$ cat src/rtl/fetch_stage.sv
// Instruction-fetch stage: owns the PC, addresses the synchronous BIOS/IMEM
// reads and presents one instruction per cycle with its PC to decode.
module fetch_stage #(
  parameter logic [31:0] RESET_PC = 32'h4000_0000,
  parameter logic [31:0] NOP_INST = 32'h0000_0013
) (
  input  logic        clk,
  input  logic        rst,
  input  logic        stall,
  input  logic        redirect_valid,
  input  logic [31:0] redirect_pc,
  output logic [11:0] bios_addra,
  input  logic [31:0] bios_douta,
  output logic [13:0] imem_addrb,
  input  logic [31:0] imem_doutb,
  output logic [31:0] if_pc,
  output logic [31:0] if_inst,
  output logic        if_valid,
  output logic        fetch_fault
);

  typedef enum logic [1:0] {
    SRC_BIOS = 2'd0,
    SRC_IMEM = 2'd1,
    SRC_NONE = 2'd2
  } src_e;

  logic [31:0] pc;
  logic [31:0] next_pc;
  src_e        src_q;
  src_e        next_src;
  logic        misaligned_redirect;

  function automatic src_e region_of(input logic [31:0] addr);
    case (addr[31:28])
      4'b0100:         return SRC_BIOS;
      4'b0001, 4'b0010: return SRC_IMEM;
      default:         return SRC_NONE;
    endcase
  endfunction

  // Stall is a replay: re-present pc so the memories reread the same word,
  // which keeps if_inst stable without a skid buffer. Redirect beats stall.
  always_comb begin
    // NOTE: every path assigns next_pc, so no latch is inferred.
    next_pc = pc + 32'd4;
    if (rst || !if_valid)  next_pc = RESET_PC;
    else if (redirect_valid) next_pc = {redirect_pc[31:2], 2'b00};
    else if (stall)          next_pc = pc;
  end

  assign next_src            = region_of(next_pc);
  assign misaligned_redirect = redirect_valid && (redirect_pc[1:0] != 2'b00);

  // Both buses follow next_pc unconditionally; src_q picks the right one later.
  assign bios_addra = next_pc[13:2];
  assign imem_addrb = next_pc[15:2];

  // NOTE: sequential state uses non-blocking assignments only.
  always_ff @(posedge clk or posedge rst) begin
    if (rst) begin
      pc          <= RESET_PC;
      src_q       <= SRC_BIOS;
      if_valid    <= 1'b0;
      fetch_fault <= 1'b0;
    end else begin
      pc       <= next_pc;
      src_q    <= next_src;
      if_valid <= 1'b1;
      if (next_src == SRC_NONE || misaligned_redirect)
        fetch_fault <= 1'b1;
    end
  end

  assign if_pc = pc;

  always_comb begin
    case (src_q)
      SRC_BIOS: if_inst = bios_douta;
      SRC_IMEM: if_inst = imem_doutb;
      default:  if_inst = NOP_INST;
    endcase
  end

endmodule

$ cat config.mk
export PLATFORM = ihp-sg13g2
export DESIGN_NAME = fetch_stage
export DESIGN_NICKNAME = d
export VERILOG_FILES = /design/src/rtl/fetch_stage.sv
export SDC_FILE = /design/constraint.sdc
export NUM_CORES = 1
export LEC_CHECK = 0
export BUFFER_PORTS_ARGS = -buffer_cell sg13g2_buf_2
export CAP_MARGIN = 20
export CORE_MARGIN = 20
export CORE_UTILIZATION = 45
export DETAILED_ROUTE_END_ITERATION = 8
export PLACE_DENSITY = 0.84
export REMOVE_ABC_BUFFERS = 1
export SYNTH_ARGS = -nofsm -noshare
export SYNTH_HDL_FRONTEND = slang
export SYNTH_SLANG_ARGS = --single-unit
$ cat constraint.sdc
create_clock -name clk -period 2.6 [get_ports clk]
set_input_delay 0.52 -clock clk [delete_from_list [all_inputs] [get_ports clk]]
set_output_delay 0.52 -clock clk [all_outputs]
set_load 0.005 [all_outputs]
# After elaboration in Yosys (flattened, before gate mapping)
# Cells that the tools add are included.
# Widths: inputs -> output; s select.
[totals]
word_cells = 24
inputBits = 100
ff_bits = 36
[classes]
n_eq_ne = 6
reduce_logical = 7
muxes = 5
n_addsub = 1
[ops]
columns = ["op", "count"]
rows = [
  ["$mux 32", 3],
  ["$pmux 32 s2", 1],
  ["$add 32x3->32 const B", 1],
  ["$eq 4x1->1 const B", 1],
  ["$eq 4x2->1 const B", 1],
  ["$eq 4x3->1 const B", 1],
  ["$pmux 2 s2", 1],
  ["$ne 3x1->1 const B", 1],
  ["$eq 2x1->1 const B", 1],
  ["$eq 2x2->1 const B", 1],
  ["$logic_not 2->1", 1],
  ["$logic_or 1x1->1", 2],
  ["$reduce_bool 2->1", 1],
  ["$reduce_or 2->1", 1],
  ["$logic_and 1x1->1", 1],
  ["$logic_not 1->1", 1],
]

# Depth between registers and ports, before layout
# Gate-level depths: netlist of the first run.
[depth]
depth_word = 9
depth_mapped = 8
depth_no_buf = 7

# Least setup slack after synthesis of the first run
# No wires, ideal clock.
[synth_path]
path_kind = "input -> output"
from = "input port rst"
to = "output port bios_addra[2]"
arrival_ns = 1.629
required_ns = 2.080
cell_stages = 5
path_buffers = 2
setup_slack_ns = 0.451
cell_sequence = "inv_1 > nand2_1 > buf_1 > a21oi_1 > buf_1"
[synth_via]
elab_chain_cells = 2
[synth_rtl]
columns = ["element", "line", "source"]
rows = [
  ["from (decl)", "8", "input logic rst,"],
  ["$logic_or 1x1->1", "47", "if (rst || !if_valid) next_pc = RESET_PC;"],
  ["$mux 32", "47", ""],
  ["to (decl)", "12", "output logic [11:0] bios_addra,"],
]
# Every way passes these cells.

# Final worst setup path of the first run
[layout_path]
from = "input port stall"
to = "output port imem_addrb[13]"
[layout_via]
elab_chain_cells = 3
[layout_rtl]
columns = ["element", "line", "source"]
rows = [
  ["from (decl)", "9", "input logic stall,"],
  ["$mux 32", "49", "else if (stall) next_pc = pc;"],
  ["$mux 32", "48", "else if (redirect_valid) next_pc = {redirect_pc[31:2], 2'b00};"],
  ["$mux 32", "47", ""],
  ["to (decl)", "14", "output logic [13:0] imem_addrb,"],
]
# Every way passes these cells. The select of a mux whose other input is x is not followed.

==> results of run 1 <==
[registers in the layout (all words and copies together) (netlist names)]
register and cells:
if_pc 30, src_q 2, fetch_fault 1, if_valid 1
[through the flow]
stage               util [%]  worst slack [ps]  cells
finish                 64.43             363.3    559
global route           64.43             255.3    559
CTS                    64.43             358.5    559
detailed placement     62.80             375.7    544
global placement       62.80             413.9    544
floorplan                  -             244.4    323
[per-layer routing]
metal / track usage (%) / up-vias
Metal1: - / 1599
Metal2: 23.02 / 1380
Metal3: 16.57 / 73
Metal4: 0.2799 / 2
Metal5: 0 / -
[synthesized netlist by cell type (2+ instances only)]
cell and count:
sg13g2_nor3_2 2, sg13g2_nor4_2 2, sg13g2_nand2_1 62, sg13g2_nand3_1 8
sg13g2_or2_1 6, sg13g2_o21ai_1 9, sg13g2_nand2b_1 31, sg13g2_dfrbpq_1 34
sg13g2_xnor2_1 12, sg13g2_nor4_1 6, sg13g2_inv_1 8, sg13g2_a22oi_1 2
sg13g2_and4_1 6, sg13g2_xor2_1 13, sg13g2_nor3_1 4, sg13g2_and3_1 2
sg13g2_a21oi_1 53, sg13g2_buf_1 47, sg13g2_and2_1 10, sg13g2_nor2_1 32
sg13g2_nor2b_1 5, sg13g2_mux2_1 3, sg13g2_nand4_1 8
[final cells by class]
cell class	count	area share, %
clock buffers	9	2.018
clock inverters	6	0.5045
inverters	8	0.6726
multi-input cells	278	40.67
flip-flops and latches	34	25.73
tie cells	3	0.3363
repair buffers	221	30.07
[critical path, cell delays in order]
cell             delay (ps)
sg13g2_buf_2             90
sg13g2_nand3b_1         210
sg13g2_nor3_1           200
sg13g2_and2_1           170
sg13g2_nand3_1          120
sg13g2_xor2_1           130
sg13g2_o21ai_1          100
sg13g2_and2_1           110
sg13g2_buf_2             80
[worst paths after layout]
| kind | from | to |
|---|---|---|
| max in group asynchronous | rst | if_pc[9] |
| worst min-delay path | fetch_fault | fetch_fault |
| worst max register to register | if_pc[4] | if_pc[23] |
| min in group asynchronous | rst | if_valid |
| worst min register to register | fetch_fault | fetch_fault |
| worst max-delay path | stall | imem_addrb[13] |
[report_power, final]
group          switching [mW]  internal [mW]  total (mW)
clock network           0.133          0.134       0.267
logic                   0.104          0.111       0.215
registers              0.0141          0.724       0.738
[cell families after synthesis]
logic type	after synthesis
simple gates	185
compound gates	65
buf+inv	57
flops	34
xor+xnor	25
mux	3
other cells	2
==> metrics.sh, run 1 <==
GRT_MAX_DEGREE=9
DIE_W_UM=142.5
FILLCELLCOUNT=554
PWR_DENSITY_CELL_nW_PER_UM2=188.5
BOUNDARYPINS=192
DIE_Y_UM=142.5
OUTCOME='finished clean'
MIN-DELAY-PATH-CLASS='reg -> reg'
SYNTH_TOP_CELLS_BY_AREA='sg13g2_dfrbpq_1 (35%), sg13g2_a21oi_1 (10%), sg13g2_nand2_1 (9.5%)'
HOLDWS_PS=312.3
REGTOREGSETUPSLACK_PS=800
WORSTSKEWPAIRLATENCY_PS=230
MAX_FREQ_MHz=447.1
GP_CONGESTION=0.5786
TOTALNEGATIVESETUPSLACK_PS=0
ENDPOINT_KIND='primary output'
MAPPEDNETLISTAREA_SQ_UM=4730
LAYOUT.CELL_AREA.NON_FILLER_SQ_UM=6474
CRIT_FANOUT=6
FINALMAXSLEWVIOLATIONS=0
YS_FF_LATCH=34
DRV_FANOUT=0
MUX_SHARE_OF_POST_SYNTHESIS_CELL_AREA_PCT=1.151
HOLDBUFCOUNTCTS=0
CRITICAL_PATH_ARRIVAL_PS=1720
GRT_PASS1_WL_MM=21.64
REPORT.POWER.TOTAL_mW=1.221
TIMING.FINAL.HOLD_VIOLATIONS=0
FLOORPLAN.CORE_AREA_SQ_UM=10050
CLOCK_TREE_FROM_TRITONCTS='built'
NUMBER_OF_ANTENNA_VIOLATIONS_AT_THE_FIRST_CHECK_IN_GLOBAL_ROUTING=0
WORST_R2R_PATH_DEPTH=7
CTS-HTREE-LEVELS=3
SYNTH_TOP_AREA_CELL='sg13g2_dfrbpq_1'
POWER_LEAKAGE_nW=259.5
SYNTH_COMB_AREA_LEADER='simple AND/OR/NAND/NOR gates'
SYNTH_SEQUENTIAL_AREA_RATIO_PCT=35.21
ROW_CNT=26
CLKSLEWWORSTSETUPHOLDPATHS_PS=40
DRT-METAL2-WL_MM=6.994
DP.FINAL_HPWL_MM=12.79
ANTENNA_VIOLATING_NETS_POST_ROUTE=0
FIRST_PASS_ITERS=4
WORSTMARGINPINSLEW_PS=335.8
AVGROUTEDWIREPERCELL_UM=26.65
TRITONCTS.NUM_BUFFERS=9
GR-USAGE-ALL-LAYERS_PCT=9.777
RSZ0062_AT_GRT='false'
MAXIMUM_BUFFER_DEPTH_OF_THE_CLOCK_TREE=2
SYNTH_COMPOUND_AREA_SHARE_PCT=12.66
SYNTH_XOR_AREA_SHARE_PCT=7.672
YS.WARNINGS.COUNT=1
AVGVIACOUNTPERCELL=5.463
AREA.SEQUENTIAL_SQ_UM=1666
SYN_INST_COUNT=371
WORST-SETUP-PATH-TYPE='in -> out'
CLOCKROOTBUFFER='sg13g2_buf_4'
FINAL_PERIOD_UTIL_PCT=86.03
CP_LAUNCH_TYPE='input port'
RELSLEWSLACK_PCT=86.61
VIAS=3054
SYNTH_FLOP_CELL='sg13g2_dfrbpq_1'
GRT_PASS1_VIAS=3081
SYNTH_TOP_AREA_SHARE_PCT=35.21
SETUP_FIX_BUFS_POST_CTS=0
FIRST_ITER_VIOLATIONS=188
VDD_IR_DROP_MAX_mV=2.141
MULTI_INPUT_AREA_SQ_UM=2633
TOP_SIGNAL_LAYER_USED='Metal5'
FLOORPLAN.DIE_AREA_SQ_UM=20310
POST_CTS_RESIZED=0
TAP-CELL-COUNT=0
NUM-NETS-FINAL=655
SYN-MEAN-INSTANCE-AREA_SQ_UM=12.75
SYN2LAYOUT_AREA_GROWTH_PCT=36.86
MAX_CAP_VIOLATIONS=0
SYNTH.LIB_CELLS_USED.DISTINCT=29
SYNTH_SIMPLE_GATE_AREA_SHARE_PCT=34.18
WIRELENGTH_MM=14.90
MOST_FREQUENT_CELLS_IN_THE_LAYOUT='sg13g2_buf_2 (189), sg13g2_nand2_1 (62), sg13g2_a21oi_1 (53)'
SETUP_VIOL_COUNT_FINAL=0
CTS.SINK_COUNT=34
METAL3_LENGTH_MM=7.567
DRIVE_ABOVE_1_SHARE_PCT=36.14
METAL4_LENGTH_UM=334
PERIOD_MINUS_SLACK_PS=2237
PLACEMENT.CELL_AREA_SQ_UM=6310
HOLD-PATH-CELL-COUNT=2
OVERFLOW=0
PORT-BUFFER-COUNT=189
CLOCK_SKEW_PS=6.706
DRC=0
INITIAL_UTILIZATION_PCT=47.07
REQUIRED_PS=2080
LAYOUT.CELLS.MOST_COMMON='sg13g2_buf_2'
INSERTEDDIODECOUNT=0
Power figures use the tool's default switching activity.
==> run 2: changes to the inputs <==
Settings changed: CORE_MARGIN 20 to not set, SLEW_MARGIN set to 20.
==> run 2 against run 1 <==
  * Clock power shrank 2%
  * Cell area grew 0.11%
  * Setup slack lost 100 ps
  * Power shrank 0.55%
  * Maximum frequency shrank 4.3%
  * Largest cell class unchanged
  * Global-route usage grew 0.53 points
  * Core utilization grew 0.072 points
==> metrics.sh, run 2 (synthesis results as in run 1) <==
INITIAL_UTILIZATION_PCT=47.07  # unchanged
CRITICAL_PATH.REG2REG.ENDPOINT='fetch_fault'
DP.FINAL_HPWL_MM=12.58  # -1.6%
NUM-NETS-FINAL=656  # +0.15%
DIE_Y_UM=137.5  # -3.5%
WORST-SETUP-PATH-TYPE='in -> out'
GRT_PASS1_WL_MM=21.91  # +1.3%
CP_LAUNCH_TYPE='input port'
ENDPOINT_KIND='primary output'
INSERTEDDIODECOUNT=0  # unchanged
SETUP_VIOL_COUNT_FINAL=0  # unchanged
FINALMAXSLEWVIOLATIONS=0  # unchanged
TIMING.FINAL.HOLD_VIOLATIONS=0  # unchanged
HOLDWS_PS=316.6  # +4.313 ps
WORST_R2R_PATH_DEPTH=8  # +1
SETUP_FIX_BUFS_POST_CTS=0  # unchanged
FINAL_PERIOD_UTIL_PCT=89.87  # +3.8 points
DRIVE_ABOVE_1_SHARE_PCT=36.07  # -0.065 points
DIE_W_UM=137.5  # -3.5%
PERIOD_MINUS_SLACK_PS=2336  # +99.82 ps
ANTENNA_VIOLATING_NETS_POST_ROUTE=0  # unchanged
WORSTSKEWPAIRLATENCY_PS=220  # about the same
PWR_DENSITY_CELL_nW_PER_UM2=187.3  # -0.66%
CLOCK_TREE_FROM_TRITONCTS='built'
RELSLEWSLACK_PCT=83.92  # -2.7 points
WORST_HOLD_STARTPOINT='fetch_fault'
MAX_STAGE_DELAY_PS=230  # +20 ps
CTS.SINK_COUNT=34  # unchanged
REGTOREGSETUPSLACK_PS=720  # -80 ps
RSZ0062_AT_GRT='false'
GRT_PASS1_VIAS=3012  # -2.2%
ROW_CNT=26  # unchanged
LARGEST_REGISTER_FFS=30  # unchanged
TRITONCTS.NUM_BUFFERS=9  # unchanged
POWER.COMBINATIONAL.FRACTION_PCT=17.6  # about the same
FIRST_PASS_ITERS=4  # unchanged
REGTOREGSTARTPOINT='if_pc[4]'
CTS-HTREE-LEVELS=3  # unchanged
OUTCOME='finished clean'
MAXIMUM_BUFFER_DEPTH_OF_THE_CLOCK_TREE=2  # unchanged
HOLD-PATH-CELL-COUNT=2  # unchanged
MOST_FREQUENT_CELLS_IN_THE_LAYOUT='sg13g2_buf_2 (189), sg13g2_nand2_1 (62), sg13g2_a21oi_1 (53)'
VDD_IR_DROP_MAX_mV=2.270  # +6.0%
POST_CTS_RESIZED=0  # unchanged
WIRELENGTH_MM=14.70  # -1.4%
CRITICAL_PATH_ARRIVAL_PS=1820  # +100 ps
WORSTMARGINPINSLEW_PS=403.1  # +67.37 ps
OVERFLOW=0  # unchanged
HOLD-PATH-ENDPOINT='fetch_fault'
FIRST_ITER_VIOLATIONS=167  # -11%
P_INT_mW=0.9688  # about the same
CLKSLEWWORSTSETUPHOLDPATHS_PS=40  # about the same
CRITPATHSLOWESTCELL='sg13g2_nand3b_1'
FILLCELLCOUNT=553  # -0.18%
DRV_FANOUT=0  # unchanged
START_POINT_OF_THE_CRITICAL_PATH='stall'
CLOCKROOTBUFFER='sg13g2_buf_4'
POWER.SHARE.CLOCK_PCT=21.5  # -0.4 points
DRC=0  # unchanged
TOTALNEGATIVESETUPSLACK_PS=0  # unchanged
VIAS=3044  # -0.33%
LAYOUT.CELLS.MOST_COMMON='sg13g2_buf_2'
CRITICAL_PATH.CELL_CHAIN='buf_2 -> nand3b_1 -> nor3_1 -> and2_1 -> nand3_1 -> xor2_1 -> o21ai_1 -> and2_1 -> buf_2'
MAX_CAP_VIOLATIONS=0  # unchanged
FLOORPLAN.DIE_AREA_SQ_UM=18910  # -6.9%
GR-USAGE-ALL-LAYERS_PCT=10.30  # +0.53 points
PORT-BUFFER-COUNT=189  # unchanged
P_SW_SHARE_PCT=20.16  # -0.45 points
CRIT_FANOUT=6  # unchanged
POWER.SWITCHING_mW=0.2447  # -2.7%
AVGROUTEDWIREPERCELL_UM=26.25  # -1.5%
POWER_LEAKAGE_nW=256.9  # -1.0%
DP_WORST_SETUP_SLACK_PS=302.3  # -73.34 ps
GP_CONGESTION=0.6407  # +11%
SYN2LAYOUT_AREA_GROWTH_PCT=37.02
REQUIRED_PS=2080  # about the same
TAP-CELL-COUNT=0  # unchanged
AVGVIACOUNTPERCELL=5.436  # -0.51%
POWER_FRAC_SEQ_PCT=60.9  # +0.4 points
HOLDBUFCOUNTCTS=0  # unchanged
CLOCK_SKEW_PS=5.562  # -1.145 ps
FLOORPLAN.CORE_AREA_SQ_UM=10050  # unchanged
FINAL.SETUP.WORST_SLACK_PS=263.5  # -99.82 ps
NUMBER_OF_ANTENNA_VIOLATIONS_AT_THE_FIRST_CHECK_IN_GLOBAL_ROUTING=0  # unchanged
GRT_MAX_DEGREE=9  # unchanged
BOUNDARYPINS=192  # unchanged
MIN-DELAY-PATH-CLASS='reg -> reg'
MAX_FREQ_MHz=428.0  # -4.3%
==> run 2: layer usage <==
layer	part of all wire, %	wire [um]	vias to the layer above	GRT usage [%]
Metal5	0	0	-	0
Metal4	1.8	261	0	0
Metal3	48	7115	63	17.19
Metal2	50	7321	1379	24.94
Metal1	-	-	1602	-
==> run 2: worst max-delay path by stage <==
stage,endpoint,cells past startpoint
global route,imem_addrb[13],9
detailed placement,imem_addrb[13],9
floorplan,bios_addra[2],3
global placement,imem_addrb[13],9
CTS,imem_addrb[13],9
finish,imem_addrb[13],9
==> run 2: cell type report <==
| class | count | area (sq um) | area share (%) |
|---|---|---|---|
| clock buffer | 9 | 130.6 | 2.016 |
| clock inverter | 6 | 32.66 | 0.5039 |
| inverter | 8 | 43.55 | 0.6719 |
| multi-input combinational | 278 | 2633 | 40.62 |
| sequential | 34 | 1666 | 25.70 |
| tie | 3 | 21.77 | 0.3359 |
| timing repair buffer | 222 | 1954 | 30.15 |
==> run 2: critical path, delay by kind of cell <==
kind / cells / cell delay, ps
AO/OA/AOI/OAI: 1 / 110
buffers and inverters: 2 / 180
AND/OR/NAND/NOR: 5 / 870
XOR/XNOR: 1 / 120
==> run 2: through the flow <==
stage / power (mW) / area [sq um] / util [%] / std cells
after floorplan: 0.8162 / 4364 / - / 323
after global placement: 0.9519 / 6318 / 62.87 / 545
after detailed placement: 0.9584 / 6318 / 62.87 / 545
after CTS: 1.221 / 6481 / 64.50 / 560
after global routing: 1.267 / 6481 / 64.50 / 560
final: 1.214 / 6481 / 64.50 / 560
==> run 2: power groups by stage <==
| stage | clock network, mW | registers (mW) | logic, mW |
|---|---|---|---|
| 3_3_place_gp | 0 | 0.746 | 0.206 |
| 3_5_place_dp | 0 | 0.746 | 0.212 |
| 4_1_cts | 0.269 | 0.739 | 0.213 |
| 5_1_grt | 0.294 | 0.740 | 0.233 |
| 6_report | 0.261 | 0.739 | 0.214 |
| 2_1_floorplan | 0 | 0.749 | 0.0672 |
==> run 3: changes to the inputs <==
Clock period 2.6 ns to 2.4 ns, I/O delays scaled along.
==> run 3 against run 2 <==
  * Setup slack got worse by 63 ps
  * Die area did not move
  * Power rose by 8.0%
  * First-iteration DRC count rose by 9.6%
  * Count of clock-buffer cells in the layout did not move
  * Largest power group unchanged
==> metrics.sh, run 3 (synthesis results as in run 1) <==
FLOORPLAN.CORE_AREA_SQ_UM=10050  # unchanged
GRT_MAX_DEGREE=9  # unchanged
CLOCK_TREE_FROM_TRITONCTS='built'
DIE_W_UM=137.5  # unchanged
LARGEST_REGISTER_FFS=30  # unchanged
GR-USAGE-ALL-LAYERS_PCT=10.25  # -0.058 points
GP_CONGESTION=0.6467  # +0.94%
FINALMAXSLEWVIOLATIONS=0  # unchanged
TRITONCTS.NUM_BUFFERS=9  # unchanged
DP.FINAL_HPWL_MM=12.52  # -0.47%
CTS.SINK_COUNT=34  # unchanged
SYN2LAYOUT_AREA_GROWTH_PCT=36.86
INITIAL_UTILIZATION_PCT=47.07  # unchanged
LAYOUT.CELL_AREA.NON_FILLER_SQ_UM=6474  # -0.11%
MIN-DELAY-PATH-CLASS='reg -> reg'
TOTALNEGATIVESETUPSLACK_PS=0  # unchanged
WORST_PATH_TOP_CELL_FAMILY_BY_DELAY='simple AND/OR/NAND/NOR gates'
PLACEMENT.CELL_AREA_SQ_UM=6310  # -0.11%
WORSTSKEWPAIRLATENCY_PS=220  # about the same
FLOORPLAN.DIE_AREA_SQ_UM=18910  # unchanged
CLKSLEWWORSTSETUPHOLDPATHS_PS=40  # about the same
PORT-BUFFER-COUNT=189  # unchanged
PERIOD_MINUS_SLACK_PS=2200
GRT_PASS1_VIAS=3025  # +0.43%
SETUP_FIX_BUFS_POST_CTS=0  # unchanged
CP_LAUNCH_TYPE='input port'
ANTENNA_VIOLATING_NETS_POST_ROUTE=0  # unchanged
HOLD-PATH-CELL-COUNT=2  # unchanged
DRIVE_ABOVE_1_SHARE_PCT=36.14  # +0.065 points
PLACED_CELLS_INCL_TAPS=544  # -0.18%
WIRELENGTH_MM=14.67  # -0.17%
WORSTPATHBUFFERINVERTERCOUNT=2  # unchanged
AVGROUTEDWIREPERCELL_UM=26.25  # about the same
FINAL_NON_FILLER_CELLS=559  # -0.18%
RSZ0062_AT_GRT='false'
DIE_Y_UM=137.5  # unchanged
MOST_FREQUENT_CELLS_IN_THE_LAYOUT='sg13g2_buf_2 (189), sg13g2_nand2_1 (62), sg13g2_a21oi_1 (53)'
REQUIRED_PS=1920  # -160 ps
CLOCK_SKEW_PS=2.801  # -2.761 ps
AVGVIACOUNTPERCELL=5.556  # +2.2%
NUM-NETS-FINAL=655  # -0.15%
INSERTEDDIODECOUNT=0  # unchanged
NUMBER_OF_ANTENNA_VIOLATIONS_AT_THE_FIRST_CHECK_IN_GLOBAL_ROUTING=0  # unchanged
POWER_LEAKAGE_nW=256.0  # -0.35%
CLOCKROOTBUFFER='sg13g2_buf_4'
WORSTMARGINPINSLEW_PS=376.4  # -26.72 ps
FIRST_PASS_ITERS=4  # unchanged
CP_NUM_CELLS=9  # unchanged
POST_CTS_RESIZED=0  # unchanged
HOLDBUFCOUNTCTS=0  # unchanged
PWR_DENSITY_CELL_nW_PER_UM2=202.5  # +8.1%
BOUNDARYPINS=192  # unchanged
FINAL_PERIOD_UTIL_PCT=91.66
WORST_R2R_PATH_DEPTH=8  # unchanged
FILLCELLCOUNT=574  # +3.8%
FIRST_ITER_VIOLATIONS=183  # +9.6%
CRITICAL_PATH.CELL_CHAIN='buf_2 -> nand3b_1 -> nor3_1 -> and2_1 -> nand3_1 -> xor2_1 -> o21ai_1 -> and2_1 -> buf_2'
MAXIMUM_BUFFER_DEPTH_OF_THE_CLOCK_TREE=2  # unchanged
RELSLEWSLACK_PCT=84.99  # +1.1 points
ROW_CNT=26  # unchanged
TIMING.FINAL.HOLD_VIOLATIONS=0  # unchanged
DRC=0  # unchanged
MAX_CAP_VIOLATIONS=0  # unchanged
CTS-HTREE-LEVELS=3  # unchanged
TAP-CELL-COUNT=0  # unchanged
CRIT_FANOUT=6  # unchanged
DRV_FANOUT=0  # unchanged
CRITICAL_PATH_ARRIVAL_PS=1720  # -100 ps
OVERFLOW=0  # unchanged
OUTCOME='finished clean'
GRT_PASS1_WL_MM=21.87  # -0.16%
MAX_STAGE_DELAY_PS=240  # about the same
CRITPATHSLOWESTCELL='sg13g2_nand3b_1'
MAX_FREQ_MHz=454.6
LAYOUT.CELLS.MOST_COMMON='sg13g2_buf_2'
VDD_IR_DROP_MAX_mV=1.699  # -25%
SETUP_VIOL_COUNT_FINAL=0  # unchanged
VIAS=3106  # +2.0%
WORST-SETUP-PATH-TYPE='in -> out'
ENDPOINT_KIND='primary output'
-- run 3: changes by cell type in the layout (fill, tap and decap cells not counted), sizes merged --
cell,before,now
buf,231,230
-- run 3: stage by stage --
| step | total power, mW | setup WS (ps) | hold slack, ps | utilization [%] |
|---|---|---|---|---|
| finish | 1.311 | 200.1 | 315.6 | 64.43 |
| global route | 1.363 | 129.0 | 339.2 | 64.43 |
| CTS | 1.316 | 205.3 | 318.8 | 64.43 |
| detailed placement | 1.039 | 211.1 | 304.3 | 62.80 |
| global placement | 1.031 | 276.2 | 296.7 | 62.80 |
| floorplan | 0.8842 | 124.4 | 291.1 | - |
-- run 3: layout make-up --
class                   instances  area (sq um)  area share [%]
multi-input cells             278          2633           40.67
inverters                       8         43.55          0.6726
clock buffers                   9         130.6           2.018
tie cells                       3         21.77          0.3363
flip-flops and latches         34          1666           25.73
clock inverters                 6         32.66          0.5045
repair buffers                221          1947           30.07
-- run 3: worst register-to-register path, delay by kind of cell, from the launching register on --
kind | cells | stage delay, ps
flip-flops | 1 | 240
AND/OR/NAND/NOR | 5 | 1060
buffers and inverters | 1 | 200
AO/OA/AOI/OAI | 2 | 210
-- run 3: power by group --
| part | total [mW] | switching (mW) | internal (mW) |
|---|---|---|---|
| Combinational | 0.232 | 0.112 | 0.120 |
| Clock | 0.278 | 0.133 | 0.145 |
| Sequential | 0.801 | 0.0159 | 0.785 |
| Total | 1.31 | 0.261 | 1.05 |
-- run 3: routing by layer --
metal   routed length (um)  part of all wire (%)  GRT usage (%)
Metal5                   0                     0              0
Metal4                 348                   2.4              0
Metal2                7063                    48          24.89
Metal3                7261                    49          17.03
-- run 3: path summary, 6_finish.rpt --
kind / to / startpoint / slack, ps
worst max register to register: fetch_fault / if_pc[4] / 570
min in group asynchronous: if_pc[19] / rst / 600
worst min-delay path: fetch_fault / fetch_fault / 320
worst min register to register: fetch_fault / fetch_fault / 320
max in group asynchronous: if_pc[12] / rst / 1480
worst max-delay path: imem_addrb[13] / stall / 200
